===== src/rtl/seq_multiplier.sv =====
// Radix-2 shift-add multiplier for the RV32M multiply group (MUL, MULH,
// MULHSU, MULHU). Operands are reduced to magnitudes at accept, multiplied
// unsigned over WIDTH iterations, then the sign is reapplied in one cycle.
//
// state  | meaning
// IDLE   | waiting for start
// CALC   | WIDTH shift-add iterations
// SIGN   | reapply product sign, register selected half
// DONE   | valid pulse; a new start is accepted here without a bubble
module seq_multiplier #(
   parameter int WIDTH = 32
) (
   input  logic             clk,
   input  logic             rst_n,
   input  logic             start,
   input  logic [1:0]       op,
   input  logic [WIDTH-1:0] src1,
   input  logic [WIDTH-1:0] src2,
   input  logic             flush,
   output logic             busy,
   output logic             valid,
   output logic [WIDTH-1:0] result
);

   localparam int CW = $clog2(WIDTH) + 1;

   typedef enum logic [1:0] {
      S_IDLE = 2'd0,
      S_CALC = 2'd1,
      S_SIGN = 2'd2,
      S_DONE = 2'd3
   } state_t;

   state_t             state, state_nxt;
   logic [1:0]         op_q;
   logic               sign_q;
   logic [WIDTH-1:0]   mcand_q;
   logic [WIDTH-1:0]   mplr_q;
   logic [2*WIDTH-1:0] acc_q;
   logic [CW-1:0]      cnt_q;
   logic [WIDTH-1:0]   result_q;

   logic               accept;
   logic               last_iter;
   logic               s1_neg, s2_neg;
   logic [WIDTH-1:0]   s1_mag, s2_mag;
   logic [WIDTH:0]     sum;
   logic [2*WIDTH-1:0] acc_fin;

   assign accept    = ((state == S_IDLE) || (state == S_DONE)) && start && !flush;
   assign last_iter = (cnt_q == CW'(WIDTH - 1));
   assign busy      = (state == S_CALC) || (state == S_SIGN);
   assign valid     = (state == S_DONE);
   assign result    = result_q;

   // Operand conditioning: the most negative value negates to itself and is
   // then read as the unsigned magnitude 2^(WIDTH-1), which is what we want.
   always_comb begin
      s1_neg = ((op == 2'b01) || (op == 2'b10)) && src1[WIDTH-1];
      s2_neg = (op == 2'b01) && src2[WIDTH-1];
      s1_mag = s1_neg ? ('0 - src1) : src1;
      s2_mag = s2_neg ? ('0 - src2) : src2;
   end

   // One shift-add step and the final sign fix-up.
   always_comb begin
      sum     = {1'b0, acc_q[2*WIDTH-1:WIDTH]} + {1'b0, (mplr_q[0] ? mcand_q : '0)};
      acc_fin = sign_q ? ('0 - acc_q) : acc_q;
   end

   // State register.
   always_ff @(posedge clk or negedge rst_n) begin
      if (!rst_n) state <= S_IDLE;
      else        state <= state_nxt;
   end

   // Next-state logic; flush wins over every transition.
   always_comb begin
      state_nxt = state;
      case (state)
         S_IDLE:  if (accept) state_nxt = S_CALC;
         S_CALC:  if (last_iter) state_nxt = S_SIGN;
         S_SIGN:  state_nxt = S_DONE;
         S_DONE:  state_nxt = accept ? S_CALC : S_IDLE;
         default: state_nxt = S_IDLE;
      endcase
      if (flush) state_nxt = S_IDLE;
   end

   // Datapath: load at accept, iterate in CALC, finish in SIGN.
   always_ff @(posedge clk or negedge rst_n) begin
      if (!rst_n) begin
         op_q     <= '0;
         sign_q   <= 1'b0;
         mcand_q  <= '0;
         mplr_q   <= '0;
         acc_q    <= '0;
         cnt_q    <= '0;
         result_q <= '0;
      end else if (accept) begin
         op_q    <= op;
         sign_q  <= s1_neg ^ s2_neg;
         mcand_q <= s1_mag;
         mplr_q  <= s2_mag;
         acc_q   <= '0;
         cnt_q   <= '0;
      end else if (!flush && (state == S_CALC)) begin
         acc_q  <= {sum, acc_q[WIDTH-1:1]};
         mplr_q <= mplr_q >> 1;
         cnt_q  <= cnt_q + CW'(1);
      end else if (!flush && (state == S_SIGN)) begin
         acc_q    <= acc_fin;
         result_q <= (op_q == 2'b00) ? acc_fin[WIDTH-1:0] : acc_fin[2*WIDTH-1:WIDTH];
      end
   end

endmodule

===== config.mk =====
export PLATFORM = asap7
export DESIGN_NAME = seq_multiplier
export DESIGN_NICKNAME = d
export VERILOG_FILES = /design/src/rtl/seq_multiplier.sv
export SDC_FILE = /design/constraint.sdc
export NUM_CORES = 1
export LEC_CHECK = 0
export ABC_AREA = 1
export BUFFER_PORTS_ARGS = -buffer_cell BUFx2_ASAP7_75t_R
export CAP_MARGIN = 40
export CELL_PAD_IN_SITES_DETAIL_PLACEMENT = 0
export CELL_PAD_IN_SITES_GLOBAL_PLACEMENT = 1
export CORE_MARGIN = 1.5
export CORE_UTILIZATION = 30
export CORNER = BC
export CTS_CLUSTER_SIZE = 24
export DETAILED_ROUTE_END_ITERATION = 16
export PLACE_DENSITY_LB_ADDON = 0.1
export SLEW_MARGIN = 0
export SYNTH_ARGS = -nofsm -noshare
export SYNTH_HDL_FRONTEND = slang
export SYNTH_SLANG_ARGS = --single-unit

===== constraint.sdc =====
# times in ps, capacitances in fF
create_clock -name clk -period 650 [get_ports clk]
set_input_delay 65 -clock clk [delete_from_list [all_inputs] [get_ports clk]]
set_output_delay 65 -clock clk [all_outputs]
set_load 3 [all_outputs]

==> results of run 1 <==
[layer usage]
metal | global-route usage | part of all wire | up-vias
M4 | 0.0171 | 0.047 | 60
M2 | 0.208 | 0.46 | 10129
M1 | - | - | 6697
M3 | 0.157 | 0.47 | 572
M5 | 0.0148 | 0.017 | 0
M6 | 0 | 0 | 0
M7 | 0 | 0 | -
[how the worst min path moves through the flow]
stage | from | to | slack [ps] | cells after the start
2_1_floorplan | mplr_q[2] | mplr_q[2] | 37 | 1
3_3_place_gp | mplr_q[7] | mplr_q[7] | 39 | 1
3_5_place_dp | mplr_q[7] | mplr_q[7] | 39 | 1
4_1_cts | rst_n | acc_q[8] | 5 | 1
5_1_grt | src2[29] | mplr_q[29] | 4 | 3
6_report | src2[29] | mplr_q[29] | 9 | 3
[final cells by class]
| cell class | instances | area [um2] |
|---|---|---|
| clock inverter | 15 | 4.14 |
| fill | 4003 | 525 |
| inverter | 265 | 11.7 |
| clock buffer | 17 | 5.31 |
| tie | 171 | 7.48 |
| tap | 261 | 7.61 |
| multi-input combinational | 1434 | 154 |
| sequential | 171 | 64.8 |
| timing repair buffer | 127 | 10.8 |
[sequential cells by signal, summed over array words and instances, names as in the netlist]
name     flops
cnt_q        6
result      32
state        2
mplr_q      32
op_q         2
mcand_q     32
sign_q       1
acc_q       64
[worst max-delay path: cells and delay by family (launching register included)]
kind,cells,cell delay (ps)
flip-flops,1,57
buffers and inverters,3,108
AND/OR/NAND/NOR,4,154
AO/OA/AOI/OAI,1,9
[where the power goes]
part	internal [mW]	switching, mW
combinational	0.996	1.42
clock	0.275	0.230
sequential	0.661	0.258
[synthesized netlist by cell type]
cell type,instances,area share
BUFx3_ASAP7_75t_R,5,0.0018
FAx1_ASAP7_75t_R,1,0.00085
BUFx6f_ASAP7_75t_R,1,0.00061
XOR2x2_ASAP7_75t_R,105,0.070
AO32x1_ASAP7_75t_R,3,0.0015
NOR3x1_ASAP7_75t_R,15,0.010
AND5x1_ASAP7_75t_R,2,0.00098
OR3x1_ASAP7_75t_R,1,0.00037
AO21x1_ASAP7_75t_R,203,0.074
BUFx2_ASAP7_75t_R,93,0.028
AO21x2_ASAP7_75t_R,1,0.00043
NAND2x1_ASAP7_75t_R,187,0.068
OR2x2_ASAP7_75t_R,16,0.0059
OA21x2_ASAP7_75t_R,50,0.021
MAJx2_ASAP7_75t_R,1,0.00055
OR4x1_ASAP7_75t_R,18,0.0077
TIEHIx1_ASAP7_75t_R,1,0.00018
AND3x1_ASAP7_75t_R,46,0.017
AND4x1_ASAP7_75t_R,25,0.011
AOI221x1_ASAP7_75t_R,1,0.00085
AO22x1_ASAP7_75t_R,5,0.0027
INVx2_ASAP7_75t_R,5,0.0012
DFFASRHQNx1_ASAP7_75t_R,171,0.27
AOI211x1_ASAP7_75t_R,2,0.0015
INVx1_ASAP7_75t_R,260,0.048
XNOR2x2_ASAP7_75t_R,24,0.016
NOR2x2_ASAP7_75t_R,19,0.012
AND2x2_ASAP7_75t_R,59,0.022
AO221x1_ASAP7_75t_R,4,0.0024
BUFx12f_ASAP7_75t_R,3,0.0033
NAND2x2_ASAP7_75t_R,10,0.0061
OAI22x1_ASAP7_75t_R,46,0.028
NAND3x1_ASAP7_75t_R,34,0.023
AOI21x1_ASAP7_75t_R,132,0.064
NOR2x1_ASAP7_75t_R,252,0.092
OAI21x1_ASAP7_75t_R,169,0.082
BUFx4_ASAP7_75t_R,1,0.00043
AOI22x1_ASAP7_75t_R,3,0.0018
[metrics by stage]
| stage | power (mW) | utilization |
|---|---|---|
| 3_5_place_dp | 3.35 | 0.323 |
| 2_1_floorplan | 3.00 | - |
| 6_report | 3.84 | 0.336 |
| 5_1_grt | 4.00 | 0.336 |
| 3_3_place_gp | 3.35 | 0.322 |
| 4_1_cts | 3.85 | 0.335 |
[cell families after synthesis]
family                   Yosys count  share of synthesized area
other                              1                   0.000183
AO/OA/AOI/OAI                    619                      0.282
adder cells (fa/ha/maj)            2                    0.00140
flip-flops                       171                      0.271
buffers and inverters            368                     0.0833
XOR/XNOR                         129                     0.0866
AND/OR/NAND/NOR                  684                      0.275
==> report_table.html, run 1 <==
<table>
<tr><th>Metric</th><th>Value</th></tr>
<tr><th colspan="2">Global routing</th></tr>
<tr><td>Overflow after GRT</td><td>0</td></tr>
<tr><td>Vias in the first global route</td><td>approximately 16000</td></tr>
<tr><td>All-layer global routing usage</td><td>0.0813</td></tr>
<tr><td>First-pass GRT wire length</td><td>9670 um</td></tr>
<tr><td>Largest net degree at the start of global routing</td><td>87</td></tr>
<tr><th colspan="2">Die</th></tr>
<tr><td>Width of the die</td><td>31.2 um</td></tr>
<tr><td>Core area</td><td>about 800 um2</td></tr>
<tr><td>Number of standard-cell rows in the floorplan</td><td>104</td></tr>
<tr><td>I/O pin count</td><td>104</td></tr>
<tr><td>Starting utilization of the core area</td><td>0.302</td></tr>
<tr><td>Die extent in y</td><td>31.2 um</td></tr>
<tr><td>Die area</td><td>roughly 970 um2</td></tr>
<tr><th colspan="2">Worst setup path</th></tr>
<tr><td>Classification of the worst setup path</td><td>flop to flop</td></tr>
<tr><td>Crit path to</td><td>mcand_q[29]</td></tr>
<tr><td>Top cell by count, worst path</td><td>NOR2x1_ASAP7_75t_R</td></tr>
<tr><td>Critical R2R Launch</td><td>state[0]</td></tr>
<tr><td>Worst path cell trace</td><td>INVx1, NOR2x1, NOR2x1, AND3x2, INVx2, BUFx16f, AND2x2, AOI21x1</td></tr>
<tr><td>Master of the slowest instance on the critical path</td><td>AND3x2_ASAP7_75t_R</td></tr>
<tr><td>Internal reg-to-reg setup slack</td><td>between 200 and 300 ps</td></tr>
<tr><td>RR Endpoint</td><td>mcand_q[29]</td></tr>
<tr><td>CP max stage delay</td><td>70 ps</td></tr>
<tr><td>Critical path launch point type</td><td>flop</td></tr>
<tr><td>Launching element of the worst setup path</td><td>state[0]</td></tr>
<tr><td>Number of cells on the worst reg-to-reg path</td><td>8</td></tr>
<tr><td>Crit. End Element</td><td>flop</td></tr>
<tr><td>Data arrival time of the critical path</td><td>439 ps</td></tr>
<tr><td>Maximum net fanout on the critical path</td><td>35</td></tr>
<tr><td>Data required, critical path</td><td>699 ps</td></tr>
<tr><th colspan="2">Status</th></tr>
<tr><td>Status</td><td>complete, no violations</td></tr>
<tr><th colspan="2">CTS</th></tr>
<tr><td>Post-cts repair resize count</td><td>0</td></tr>
<tr><td>H-tree levels</td><td>4</td></tr>
<tr><td>CTS root buf</td><td>BUFx8_ASAP7_75t_R</td></tr>
<tr><td>TritonCTS buffer count</td><td>17</td></tr>
<tr><td>Clock-pin slew reported for the worst setup and hold paths after clock tree synthesis</td><td>~15 ps</td></tr>
<tr><td>Clock tree from TritonCTS</td><td>done</td></tr>
<tr><td>Largest buffer count on any clock path</td><td>2</td></tr>
<tr><td>Count of clock tree sinks</td><td>between 150 and 200</td></tr>
<tr><td>Total setup buffers inserted after CTS</td><td>0</td></tr>
<tr><td>Later-pin clock latency in the skew report</td><td>89 ps</td></tr>
<tr><td>Number of hold buffers added after cts</td><td>0</td></tr>
<tr><th colspan="2">Synth</th></tr>
<tr><td>Post-Synthesis Cell Area</td><td>between 200 and 250 um2</td></tr>
<tr><td>Register area share after synthesis</td><td>0.271</td></tr>
<tr><td>Mean cell area of the mapped netlist</td><td>0.121 um2</td></tr>
<tr><td>Count of different cell masters after synthesis</td><td>38</td></tr>
<tr><td>Mapped Cells</td><td>between 1500 and 2000</td></tr>
<tr><td>Ys Warns</td><td>1</td></tr>
<tr><td>Yosys reg bits</td><td>171</td></tr>
<tr><th colspan="2">Cells and area</th></tr>
<tr><td>Total number of nets in the final design</td><td>roughly 2300</td></tr>
<tr><td>Final instance area</td><td>266 um2</td></tr>
<tr><td>Signed area change from the synthesized netlist to the final layout</td><td>11.4%</td></tr>
<tr><td>Most frequent standard cell in the layout excluding fill and tap cells</td><td>INVx1_ASAP7_75t_R</td></tr>
<tr><td>Most frequent cells in the layout</td><td>258 x INVx1_ASAP7_75t_R, 252 x NOR2x1_ASAP7_75t_R, 203 x AO21x1_ASAP7_75t_R</td></tr>
<tr><td>Non-filler cells in the finished layout</td><td>2461</td></tr>
<tr><td>N_diodes</td><td>0</td></tr>
<tr><td>Fraction of final layout cells sized beyond drive strength 1</td><td>0.206</td></tr>
<tr><th colspan="2">Placed design</th></tr>
<tr><td>Buffers added on ports</td><td>between 100 and 150</td></tr>
<tr><td>Placed Instance Area</td><td>around 260 um2</td></tr>
<tr><td>Worst setup slack before clock tree synthesis</td><td>237 ps</td></tr>
<tr><td>Placed Cells incl. Taps</td><td>roughly 2400</td></tr>
<tr><td>RePlAce Congestion</td><td>0.580</td></tr>
<tr><td>Dpl hpwl</td><td>5240 um</td></tr>
<tr><th colspan="2">STA</th></tr>
<tr><td>Transition time of the tightest slew-check pin</td><td>185 ps</td></tr>
<tr><td>Unrepaired setup endpoints after global routing</td><td>no</td></tr>
<tr><td>TNS Setup</td><td>0 ps</td></tr>
<tr><td>Final number of max-transition violations</td><td>0</td></tr>
<tr><td>Setup Skew</td><td>around 34 ps</td></tr>
<tr><td>Final setup violation count</td><td>0</td></tr>
<tr><td>Final worst setup slack</td><td>260 ps</td></tr>
<tr><td>Fmax</td><td>2.56 GHz</td></tr>
<tr><td>Slew HR</td><td>0.423</td></tr>
<tr><td>Final Hold Viols</td><td>0</td></tr>
<tr><td>Final period util</td><td>0.600</td></tr>
<tr><td>Post-route worst hold slack</td><td>approximately 8.7 ps</td></tr>
<tr><td>Shortest period the worst path allows</td><td>slightly below 400 ps</td></tr>
<tr><th colspan="2">Detailed routing</th></tr>
<tr><td>M3 layer wire length in the routed design</td><td>3090 um</td></tr>
<tr><td>Number of nets with antenna violations after routing</td><td>0</td></tr>
<tr><td>M4 wire length</td><td>309 um</td></tr>
<tr><td>Number of detailed-route iterations in the first pass</td><td>4</td></tr>
<tr><td>Total wirelength of the detailed-routed design</td><td>approximately 6600 um</td></tr>
<tr><td>Via/cell ratio</td><td>around 7</td></tr>
<tr><td>M2 layer wirelength in the final routing</td><td>3050 um</td></tr>
<tr><td>Vias after detailed routing</td><td>roughly 17000</td></tr>
<tr><td>DRC violation count after routing</td><td>0</td></tr>
<tr><td>WL per Instance</td><td>2.67 um</td></tr>
<tr><td>Starting DRC count in detailed routing</td><td>260</td></tr>
<tr><th colspan="2">Power and ir drop</th></tr>
<tr><td>Worst IR Drop VDD</td><td>3940 uV</td></tr>
<tr><td>Leakage component of the power</td><td>143 nW</td></tr>
<tr><td>Power density relative to cell area</td><td>14400 mW/mm2</td></tr>
<tr><th colspan="2">Job</th></tr>
<tr><td>Max-cap viol count</td><td>0</td></tr>
<tr><th colspan="2">Worst hold path</th></tr>
<tr><td>Type of the tightest min-delay check</td><td>input pin to flop</td></tr>
</table>
No activity file was read; power rests on OpenSTA's default activity.
==> run 2, diff against run 1 <==
ABC_AREA = 0   (was 1)
clock period = 400 ps   (was 650 ps; I/O delays follow)
==> report_table.html, run 2 <==
<table>
<tr><th>Metric</th><th>Value</th></tr>
<tr><th colspan="2">Status</th></tr>
<tr><td>Status</td><td>complete, no violations</td></tr>
<tr><th colspan="2">CTS</th></tr>
<tr><td>TritonCTS buffer count</td><td>17 (unchanged)</td></tr>
<tr><td>CTS root buf</td><td>BUFx8_ASAP7_75t_R</td></tr>
<tr><td>Clock tree from TritonCTS</td><td>done</td></tr>
<tr><td>H-tree levels</td><td>4 (unchanged)</td></tr>
<tr><td>Count of clock tree sinks</td><td>171 (unchanged)</td></tr>
<tr><td>Total setup buffers inserted after CTS</td><td>0 (unchanged)</td></tr>
<tr><td>Number of hold buffers added after cts</td><td>19 (+19)</td></tr>
<tr><td>Post-cts repair resize count</td><td>0 (unchanged)</td></tr>
<tr><td>Later-pin clock latency in the skew report</td><td>65 ps (-23 ps)</td></tr>
<tr><td>Clock-pin slew reported for the worst setup and hold paths after clock tree synthesis</td><td>11 ps (-4 ps)</td></tr>
<tr><td>Largest buffer count on any clock path</td><td>2 (unchanged)</td></tr>
<tr><th colspan="2">Synth</th></tr>
<tr><td>Fraction of synthesized cell area taken by the top area cell type</td><td>0.282 (+0.0106)</td></tr>
<tr><td>Count of different cell masters after synthesis</td><td>41 (+7.9%)</td></tr>
<tr><td>Ys Warns</td><td>1 (unchanged)</td></tr>
<tr><td>Post-Synthesis Cell Area</td><td>230 um2 (-3.8%)</td></tr>
<tr><td>Mapped Cells</td><td>1789 (-9.4%)</td></tr>
<tr><td>Most common flop cell mapped by yosys</td><td>DFFASRHQNx1_ASAP7_75t_R</td></tr>
<tr><td>Register area share after synthesis</td><td>0.282 (+0.0106)</td></tr>
<tr><td>Most used standard cell by instance count after synthesis</td><td>DFFASRHQNx1_ASAP7_75t_R</td></tr>
<tr><td>Post-synthesis async set-or-reset flop share</td><td>1.00 (unchanged)</td></tr>
<tr><td>Most numerous cell types in the synthesized netlist</td><td>171 x DFFASRHQNx1_ASAP7_75t_R, 163 x OA21x2_ASAP7_75t_R, 163 x XNOR2x2_ASAP7_75t_R, 162 x BUFx2_ASAP7_75t_R, 150 x AO21x1_ASAP7_75t_R</td></tr>
<tr><td>Yosys reg bits</td><td>171 (unchanged)</td></tr>
<tr><td>Mean cell area of the mapped netlist</td><td>0.129 um2 (+6.2%)</td></tr>
<tr><td>Cell accounting for the most synthesized area</td><td>DFFASRHQNx1_ASAP7_75t_R</td></tr>
<tr><td>Leading post-synthesis cells by cell area</td><td>DFFASRHQNx1_ASAP7_75t_R 28%, XNOR2x2_ASAP7_75t_R 11%, OA21x2_ASAP7_75t_R 7.2%</td></tr>
<tr><th colspan="2">Worst setup path</th></tr>
<tr><td>RR Endpoint</td><td>acc_q[61]</td></tr>
<tr><td>CP max stage delay</td><td>53 ps (-17 ps)</td></tr>
<tr><td>Data required, critical path</td><td>447 ps (-252 ps)</td></tr>
<tr><td>Internal reg-to-reg setup slack</td><td>62 ps (-198 ps)</td></tr>
<tr><td>Bufs and invs on worst path</td><td>2 (-1)</td></tr>
<tr><td>Crit-path leading delay family</td><td>simple AND/OR/NAND/NOR gates</td></tr>
<tr><td>Classification of the worst setup path</td><td>flop to flop</td></tr>
<tr><td>Critical R2R Launch</td><td>mplr_q[0]</td></tr>
<tr><td>Number of cells on the worst reg-to-reg path</td><td>11 (+3)</td></tr>
<tr><td>Cell depth of the worst setup path</td><td>11 (+3)</td></tr>
<tr><td>Critical path launch point type</td><td>flop</td></tr>
<tr><td>Master of the slowest instance on the critical path</td><td>DFFASRHQNx1_ASAP7_75t_R</td></tr>
<tr><td>Crit. End Element</td><td>flop</td></tr>
<tr><td>Data arrival time of the critical path</td><td>386 ps (-53 ps)</td></tr>
<tr><td>Maximum net fanout on the critical path</td><td>32 (-8.6%)</td></tr>
<tr><td>Worst path cell trace</td><td>BUFx6f, BUFx6f, NOR2x1, XNOR2x2, AO32x1, NAND2x1, OAI22x1, OR5x1, NAND3x1, XNOR2x2, AO21x1</td></tr>
<tr><th colspan="2">STA</th></tr>
<tr><td>Shortest period the worst path allows</td><td>338 ps (-51.5 ps)</td></tr>
<tr><td>Final setup violation count</td><td>0 (unchanged)</td></tr>
<tr><td>Final Hold Viols</td><td>0 (unchanged)</td></tr>
<tr><td>Final worst setup slack</td><td>61.6 ps (-198 ps)</td></tr>
<tr><td>Final number of max-transition violations</td><td>0 (unchanged)</td></tr>
<tr><td>TNS Setup</td><td>0 ps (unchanged)</td></tr>
<tr><td>Transition time of the tightest slew-check pin</td><td>203 ps (+18.1 ps)</td></tr>
<tr><td>Fmax</td><td>2.96 GHz (+15%)</td></tr>
<tr><td>Slew HR</td><td>0.366 (-0.0566)</td></tr>
<tr><td>Setup Skew</td><td>7.15 ps (-27.1 ps)</td></tr>
<tr><td>Final period util</td><td>0.846 (+0.246)</td></tr>
<tr><td>Unrepaired setup endpoints after global routing</td><td>no</td></tr>
<tr><th colspan="2">Cells and area</th></tr>
<tr><td>Fillcell total</td><td>3784 (-5.5%)</td></tr>
<tr><td>Largest reg by FF count</td><td>acc_q</td></tr>
<tr><td>Final instance area</td><td>255 um2 (-4.2%)</td></tr>
<tr><td>Max FFs per register</td><td>64 (unchanged)</td></tr>
<tr><td>N_diodes</td><td>0 (unchanged)</td></tr>
<tr><td>Area used by sequential logic in the layout</td><td>64.8 um2 (unchanged)</td></tr>
<tr><td>Non-filler cells in the finished layout</td><td>2241 (-8.9%)</td></tr>
<tr><td>Fraction of final layout cells sized beyond drive strength 1</td><td>0.381 (+0.174)</td></tr>
<tr><td>Multi-input gate area in the final layout</td><td>148 um2 (-4.0%)</td></tr>
<tr><td>Total number of nets in the final design</td><td>2043 (-9.5%)</td></tr>
<tr><td>Fraction of the core area covered by cells at the end of the flow</td><td>0.335 (-0.00150)</td></tr>
<tr><td>Signed area change from the synthesized netlist to the final layout</td><td>10.8%</td></tr>
<tr><td>Most frequent cells in the layout</td><td>171 x DFFASRHQNx1_ASAP7_75t_R, 171 x TIEHIx1_ASAP7_75t_R, 163 x OA21x2_ASAP7_75t_R, 163 x XNOR2x2_ASAP7_75t_R, 149 x AO21x1_ASAP7_75t_R</td></tr>
<tr><th colspan="2">Die</th></tr>
<tr><td>Starting utilization of the core area</td><td>0.302 (about the same)</td></tr>
<tr><td>Die area</td><td>942 um2 (-3.4%)</td></tr>
<tr><td>Number of standard-cell rows in the floorplan</td><td>102 (-1.9%)</td></tr>
<tr><td>I/O pin count</td><td>104 (unchanged)</td></tr>
<tr><td>Core area</td><td>761 um2 (-3.8%)</td></tr>
<tr><td>Width of the die</td><td>30.7 um (-1.7%)</td></tr>
<tr><td>Die extent in y</td><td>30.7 um (-1.7%)</td></tr>
<tr><th colspan="2">Placed design</th></tr>
<tr><td>Buffers added on ports</td><td>103 (unchanged)</td></tr>
<tr><td>Placed Cells incl. Taps</td><td>2188 (-9.7%)</td></tr>
<tr><td>Placed Instance Area</td><td>244 um2 (-4.5%)</td></tr>
<tr><td>Worst setup slack before clock tree synthesis</td><td>32.7 ps (-205 ps)</td></tr>
<tr><td>Dpl hpwl</td><td>4920 um (-6.2%)</td></tr>
<tr><td>RePlAce Congestion</td><td>0.575 (-0.91%)</td></tr>
<tr><th colspan="2">Detailed routing</th></tr>
<tr><td>Number of detailed-route iterations in the first pass</td><td>4 (unchanged)</td></tr>
<tr><td>WL per Instance</td><td>2.95 um (+11%)</td></tr>
<tr><td>M3 layer wire length in the routed design</td><td>2970 um (-3.9%)</td></tr>
<tr><td>Number of nets with antenna violations after routing</td><td>0 (unchanged)</td></tr>
<tr><td>M2 layer wirelength in the final routing</td><td>3130 um (+2.6%)</td></tr>
<tr><td>Total wirelength of the detailed-routed design</td><td>6620 um (+0.82%)</td></tr>
<tr><td>Via/cell ratio</td><td>8.00 (+13%)</td></tr>
<tr><td>M4 wire length</td><td>405 um (+31%)</td></tr>
<tr><td>Starting DRC count in detailed routing</td><td>441 (+70%)</td></tr>
<tr><td>DRC violation count after routing</td><td>0 (unchanged)</td></tr>
<tr><td>Vias after detailed routing</td><td>17922 (+2.7%)</td></tr>
<tr><th colspan="2">Power and ir drop</th></tr>
<tr><td>Leakage component of the power</td><td>148 nW (+3.6%)</td></tr>
<tr><td>Worst IR Drop VDD</td><td>7450 uV (+89%)</td></tr>
<tr><td>Power density relative to cell area</td><td>26200 mW/mm2 (+81%)</td></tr>
<tr><th colspan="2">Job</th></tr>
<tr><td>Max-cap viol count</td><td>0 (unchanged)</td></tr>
<tr><th colspan="2">Global routing</th></tr>
<tr><td>Overflow after GRT</td><td>0 (unchanged)</td></tr>
<tr><td>Largest net degree at the start of global routing</td><td>79 (-9.2%)</td></tr>
<tr><td>All-layer global routing usage</td><td>0.0836 (+0.00227)</td></tr>
<tr><td>Vias in the first global route</td><td>15624 (-0.013%)</td></tr>
<tr><td>First-pass GRT wire length</td><td>9720 um (+0.51%)</td></tr>
<tr><th colspan="2">Worst hold path</th></tr>
<tr><td>Type of the tightest min-delay check</td><td>input pin to async pin</td></tr>
</table>
-- run 2: logic make-up after synthesis --
kind of cell / count (synthesis) / synth area share
compound gates: 573 / 0.277
xor+xnor: 194 / 0.135
buf+inv: 282 / 0.0742
fa+ha+maj: 16 / 0.00945
flops: 171 / 0.282
simple gates: 552 / 0.222
other cells: 1 / 0.000190
-- run 2: routing by layer --
layer / track usage / part of all wire / up-vias
M7: 0.00101 / 0.0014 / -
M2: 0.223 / 0.47 / 10471
M4: 0.0198 / 0.061 / 88
M5: 0.0150 / 0.016 / 4
M1: - / - / 6528
M6: 0 / 0.00015 / 2
M3: 0.151 / 0.45 / 829
-- run 2: area by class of cell --
cell class / instances / share of cell area
clock buffers: 17 / 0.0208
clock inverters: 15 / 0.0148
inverters: 120 / 0.0206
multi-input cells: 1335 / 0.581
flip-flops and latches: 171 / 0.254
well taps: 256 / 0.0293
tie cells: 171 / 0.0294
repair buffers: 156 / 0.0495
-- run 2: where the power goes --
| part | internal [mW] | switching, mW | total (mW) |
|---|---|---|---|
| registers | 1.07 | 0.595 | 1.67 |
| logic | 2.26 | 1.95 | 4.21 |
| clock network | 0.423 | 0.360 | 0.783 |
| total | 3.76 | 2.91 | 6.67 |
-- run 2: worst max path at each step --
stage,start,end
finish,mplr_q[0],acc_q[61]
global route,mplr_q[0],acc_q[61]
CTS,mplr_q[0],acc_q[61]
detailed placement,src1[3],mcand_q[31]
global placement,src1[3],mcand_q[31]
floorplan,mplr_q[0],acc_q[53]
-- run 2: stage by stage --
step / power [mW] / hold slack, ps
global route: 6.92 / 0.0694
CTS: 6.69 / 0.281
detailed placement: 5.89 / 39.7
floorplan: 5.33 / 23.1
finish: 6.67 / 1.95
global placement: 5.89 / 39.4
-- run 2: worst register-to-register path: cells and delay by family, from the launching register on --
kind,cells,stage delay (ps)
AND/OR/NAND/NOR,4,107
buffers and inverters,2,60
flip-flops,1,53
XOR/XNOR,2,52
AO/OA/AOI/OAI,3,51
==> run 3, diff against run 2 <==
ABC_AREA = 1   (was 0)
clock period = 300 ps   (was 400 ps; I/O delays follow)
==> report_table.html, run 3 (synthesis results as in run 1) <==
<table>
<tr><th>Metric</th><th>Value</th></tr>
<tr><th colspan="2">Die</th></tr>
<tr><td>I/O pin count</td><td>104 (unchanged)</td></tr>
<tr><td>Number of standard-cell rows in the floorplan</td><td>104 (+2.0%)</td></tr>
<tr><td>Die area</td><td>975 um2 (+3.5%)</td></tr>
<tr><td>Core area</td><td>792 um2 (+4.0%)</td></tr>
<tr><td>Die extent in y</td><td>31.2 um (+1.7%)</td></tr>
<tr><td>Width of the die</td><td>31.2 um (+1.7%)</td></tr>
<tr><td>Starting utilization of the core area</td><td>0.302 (about the same)</td></tr>
<tr><th colspan="2">Cells and area</th></tr>
<tr><td>Max FFs per register</td><td>64 (unchanged)</td></tr>
<tr><td>Total number of nets in the final design</td><td>2452 (+20%)</td></tr>
<tr><td>Signed area change from the synthesized netlist to the final layout</td><td>17.6%</td></tr>
<tr><td>Fraction of the core area covered by cells at the end of the flow</td><td>0.355 (+0.0202)</td></tr>
<tr><td>Largest reg by FF count</td><td>acc_q</td></tr>
<tr><td>N_diodes</td><td>0 (unchanged)</td></tr>
<tr><td>Most frequent standard cell in the layout excluding fill and tap cells</td><td>INVx1_ASAP7_75t_R</td></tr>
<tr><td>Fillcell total</td><td>4145 (+9.5%)</td></tr>
<tr><td>Most frequent cells in the layout</td><td>256 x INVx1_ASAP7_75t_R, 249 x NOR2x1_ASAP7_75t_R, 203 x AO21x1_ASAP7_75t_R</td></tr>
<tr><td>Fraction of final layout cells sized beyond drive strength 1</td><td>0.274 (-0.107)</td></tr>
<tr><th colspan="2">STA</th></tr>
<tr><td>Setup Skew</td><td>6.70 ps (-0.441 ps)</td></tr>
<tr><td>Final number of max-transition violations</td><td>0 (unchanged)</td></tr>
<tr><td>Final period util</td><td>0.971 (+0.125)</td></tr>
<tr><td>Final setup violation count</td><td>0 (unchanged)</td></tr>
<tr><td>Shortest period the worst path allows</td><td>291 ps (-47.0 ps)</td></tr>
<tr><td>Post-route worst hold slack</td><td>5.43 ps (+3.47 ps)</td></tr>
<tr><td>Slew HR</td><td>0.505 (+0.139)</td></tr>
<tr><td>Final worst setup slack</td><td>8.60 ps (-53.0 ps)</td></tr>
<tr><td>Transition time of the tightest slew-check pin</td><td>158 ps (-44.5 ps)</td></tr>
<tr><td>Fmax</td><td>3.43 GHz (+16%)</td></tr>
<tr><td>Unrepaired setup endpoints after global routing</td><td>yes</td></tr>
<tr><td>Final Hold Viols</td><td>0 (unchanged)</td></tr>
<tr><th colspan="2">Placed design</th></tr>
<tr><td>RePlAce Congestion</td><td>0.566 (-1.5%)</td></tr>
<tr><td>Dpl hpwl</td><td>5590 um (+14%)</td></tr>
<tr><td>Buffers added on ports</td><td>103 (unchanged)</td></tr>
<tr><td>Worst setup slack before clock tree synthesis</td><td>7.07 ps (-25.6 ps)</td></tr>
<tr><th colspan="2">Power and ir drop</th></tr>
<tr><td>Leakage component of the power</td><td>156 nW (+5.6%)</td></tr>
<tr><td>Combinational share of power</td><td>0.655 (+0.023)</td></tr>
<tr><td>Switching power</td><td>4.20 mW (+44%)</td></tr>
<tr><td>Sequential power share</td><td>0.223 (-0.027)</td></tr>
<tr><td>Switching share of power</td><td>0.487 (+0.0510)</td></tr>
<tr><td>Power density relative to cell area</td><td>30700 mW/mm2 (+17%)</td></tr>
<tr><td>Clock share of power</td><td>0.122 (+0.005)</td></tr>
<tr><td>Worst IR Drop VDD</td><td>9140 uV (+23%)</td></tr>
<tr><td>Cell internal power dissipation</td><td>4.42 mW (+18%)</td></tr>
<tr><th colspan="2">Job</th></tr>
<tr><td>Max-cap viol count</td><td>0 (unchanged)</td></tr>
<tr><th colspan="2">CTS</th></tr>
<tr><td>TritonCTS buffer count</td><td>17 (unchanged)</td></tr>
<tr><td>H-tree levels</td><td>4 (unchanged)</td></tr>
<tr><td>Total setup buffers inserted after CTS</td><td>0 (unchanged)</td></tr>
<tr><td>Clock tree from TritonCTS</td><td>done</td></tr>
<tr><td>Count of clock tree sinks</td><td>171 (unchanged)</td></tr>
<tr><td>Largest buffer count on any clock path</td><td>2 (unchanged)</td></tr>
<tr><td>Later-pin clock latency in the skew report</td><td>65 ps (about the same)</td></tr>
<tr><td>CTS root buf</td><td>BUFx8_ASAP7_75t_R</td></tr>
<tr><td>Clock-pin slew reported for the worst setup and hold paths after clock tree synthesis</td><td>15 ps (+4 ps)</td></tr>
<tr><th colspan="2">Worst setup path</th></tr>
<tr><td>Data required, critical path</td><td>346 ps (-101 ps)</td></tr>
<tr><td>Top cell by count, worst path</td><td>NOR2x1_ASAP7_75t_R</td></tr>
<tr><td>Crit-path leading delay family</td><td>simple AND/OR/NAND/NOR gates</td></tr>
<tr><td>Critical path launch point type</td><td>flop</td></tr>
<tr><td>Maximum net fanout on the critical path</td><td>10 (-69%)</td></tr>
<tr><td>Data arrival time of the critical path</td><td>338 ps (-48 ps)</td></tr>
<tr><td>Classification of the worst setup path</td><td>flop to flop</td></tr>
<tr><td>Master of the slowest instance on the critical path</td><td>DFFASRHQNx1_ASAP7_75t_R</td></tr>
<tr><td>Crit. End Element</td><td>flop</td></tr>
<tr><td>Worst path cell trace</td><td>BUFx6f, BUFx6f, NOR2x1, NAND2x1, INVx1, NOR2x1, NAND2x1, NOR2x1, INVx1, NOR3x1, NOR2x1, XOR2x2, NOR2x1, OAI22x1</td></tr>
<tr><td>Bufs and invs on worst path</td><td>4 (+2)</td></tr>
<tr><td>CP max stage delay</td><td>45 ps (-7 ps)</td></tr>
<tr><th colspan="2">Global routing</th></tr>
<tr><td>First-pass GRT wire length</td><td>10100 um (+4.4%)</td></tr>
<tr><td>Vias in the first global route</td><td>16726 (+7.1%)</td></tr>
<tr><td>Grt peak-use layer</td><td>M2</td></tr>
<tr><td>GRT M2 Usage</td><td>0.220 (-0.00368)</td></tr>
<tr><td>M4 track demand over resource</td><td>0.0166 (-0.00315)</td></tr>
<tr><td>Largest net degree at the start of global routing</td><td>52 (-34%)</td></tr>
<tr><td>Overflow after GRT</td><td>0 (unchanged)</td></tr>
<tr><td>M3 demand-to-capacity share in global routing</td><td>0.166 (+0.0151)</td></tr>
<tr><td>All-layer global routing usage</td><td>0.0855 (+0.00191)</td></tr>
<tr><th colspan="2">Worst hold path</th></tr>
<tr><td>Type of the tightest min-delay check</td><td>input pin to flop</td></tr>
<tr><th colspan="2">Detailed routing</th></tr>
<tr><td>Starting DRC count in detailed routing</td><td>294 (-33%)</td></tr>
<tr><td>Vias after detailed routing</td><td>18399 (+2.7%)</td></tr>
<tr><td>WL per Instance</td><td>2.60 um (-12%)</td></tr>
<tr><td>Total wirelength of the detailed-routed design</td><td>6910 um (+4.3%)</td></tr>
<tr><td>DRC violation count after routing</td><td>0 (unchanged)</td></tr>
<tr><td>Number of detailed-route iterations in the first pass</td><td>3 (-1)</td></tr>
<tr><td>Number of nets with antenna violations after routing</td><td>0 (unchanged)</td></tr>
<tr><td>Via/cell ratio</td><td>6.93 (-13%)</td></tr>
<tr><th colspan="2">Status</th></tr>
<tr><td>Status</td><td>complete, no violations</td></tr>
</table>
run 3: cell count changes in the layout (fill, tap and decap cells not counted), sizes merged, moves of 77 or more:
cell | previous run | this run
NAND2 | 110 | 197
OA21 | 163 | 50
NOR2 | 55 | 271
BUF | 173 | 340
OAI21 | 50 | 169
OR3 | 78 | 1
XNOR2 | 163 | 24
INV | 125 | 273
run 3: through the flow:
| stage | instances | setup TNS (ps) | area [um2] | power (mW) |
|---|---|---|---|---|
| after floorplan | 2144 | 0 | 246 | 6.51 |
| after global placement | 2527 | 0 | 265 | 7.55 |
| after detailed placement | 2527 | 0 | 265 | 7.56 |
| after CTS | 2655 | 0 | 281 | 8.65 |
| after global routing | 2655 | -5.15 | 281 | 8.96 |
| final | 2655 | 0 | 281 | 8.62 |
run 3: worst register-to-register path, stage delays in order (launching register included):
cell                     delay (ps)
DFFASRHQNx1_ASAP7_75t_R          45
BUFx6f_ASAP7_75t_R               19
BUFx6f_ASAP7_75t_R               23
NOR2x1_ASAP7_75t_R               14
NAND2x1_ASAP7_75t_R              10
INVx1_ASAP7_75t_R                 9
NOR2x1_ASAP7_75t_R               15
NAND2x1_ASAP7_75t_R              22
NOR2x1_ASAP7_75t_R               19
INVx1_ASAP7_75t_R                12
NOR3x1_ASAP7_75t_R               22
NOR2x1_ASAP7_75t_R               16
XOR2x2_ASAP7_75t_R               28
NOR2x1_ASAP7_75t_R                9
OAI22x1_ASAP7_75t_R              11
run 3: cell type report:
type | instances | area (um2) | share of cell area
clock buffer | 19 | 5.77 | 0.0206
tap | 261 | 7.61 | 0.0271
inverter | 265 | 11.7 | 0.0417
tie | 171 | 7.48 | 0.0266
clock inverter | 13 | 2.43 | 0.00867
sequential | 171 | 64.8 | 0.231
multi-input combinational | 1434 | 155 | 0.550
timing repair buffer | 321 | 26.6 | 0.0945
run 3: timing repair:
action                                 in CTS  in global routing
setup endpoints to repair                   0                 14
endpoints found under the hold margin      94                  0
hold buffers                               96                  0
gates resized for setup                     0                  8
run 3: per-layer routing:
metal	routed length [um]	vias up	share of wire
M6	0	0	0
M4	314	58	0.045
M3	3260	609	0.47
M5	107	0	0.015
M1	-	7085	-
M2	3230	10647	0.47
M7	0	-	0
run 3: path summary, 6_finish.rpt:
check | from | to | slack, ps | depth (start not counted)
max | mplr_q[0] | acc_q[44] | 9 | 14
min in group asynchronous | rst_n | acc_q[20] | 6 | 3
min reg2reg | mplr_q[2] | mplr_q[2] | 38 | 1
min | src2[12] | mplr_q[12] | 5 | 5
max in group asynchronous | rst_n | mplr_q[4] | 233 | 3
max reg2reg | mplr_q[0] | acc_q[44] | 9 | 14
run 3: power groups by stage:
stage	sequential (mW)	combinational (mW)	clock, mW
after floorplan	1.78	4.72	0
after global placement	1.94	5.61	0
after detailed placement	1.94	5.62	0
after CTS	1.92	5.66	1.07
after global routing	1.96	5.91	1.10
final	1.92	5.64	1.05
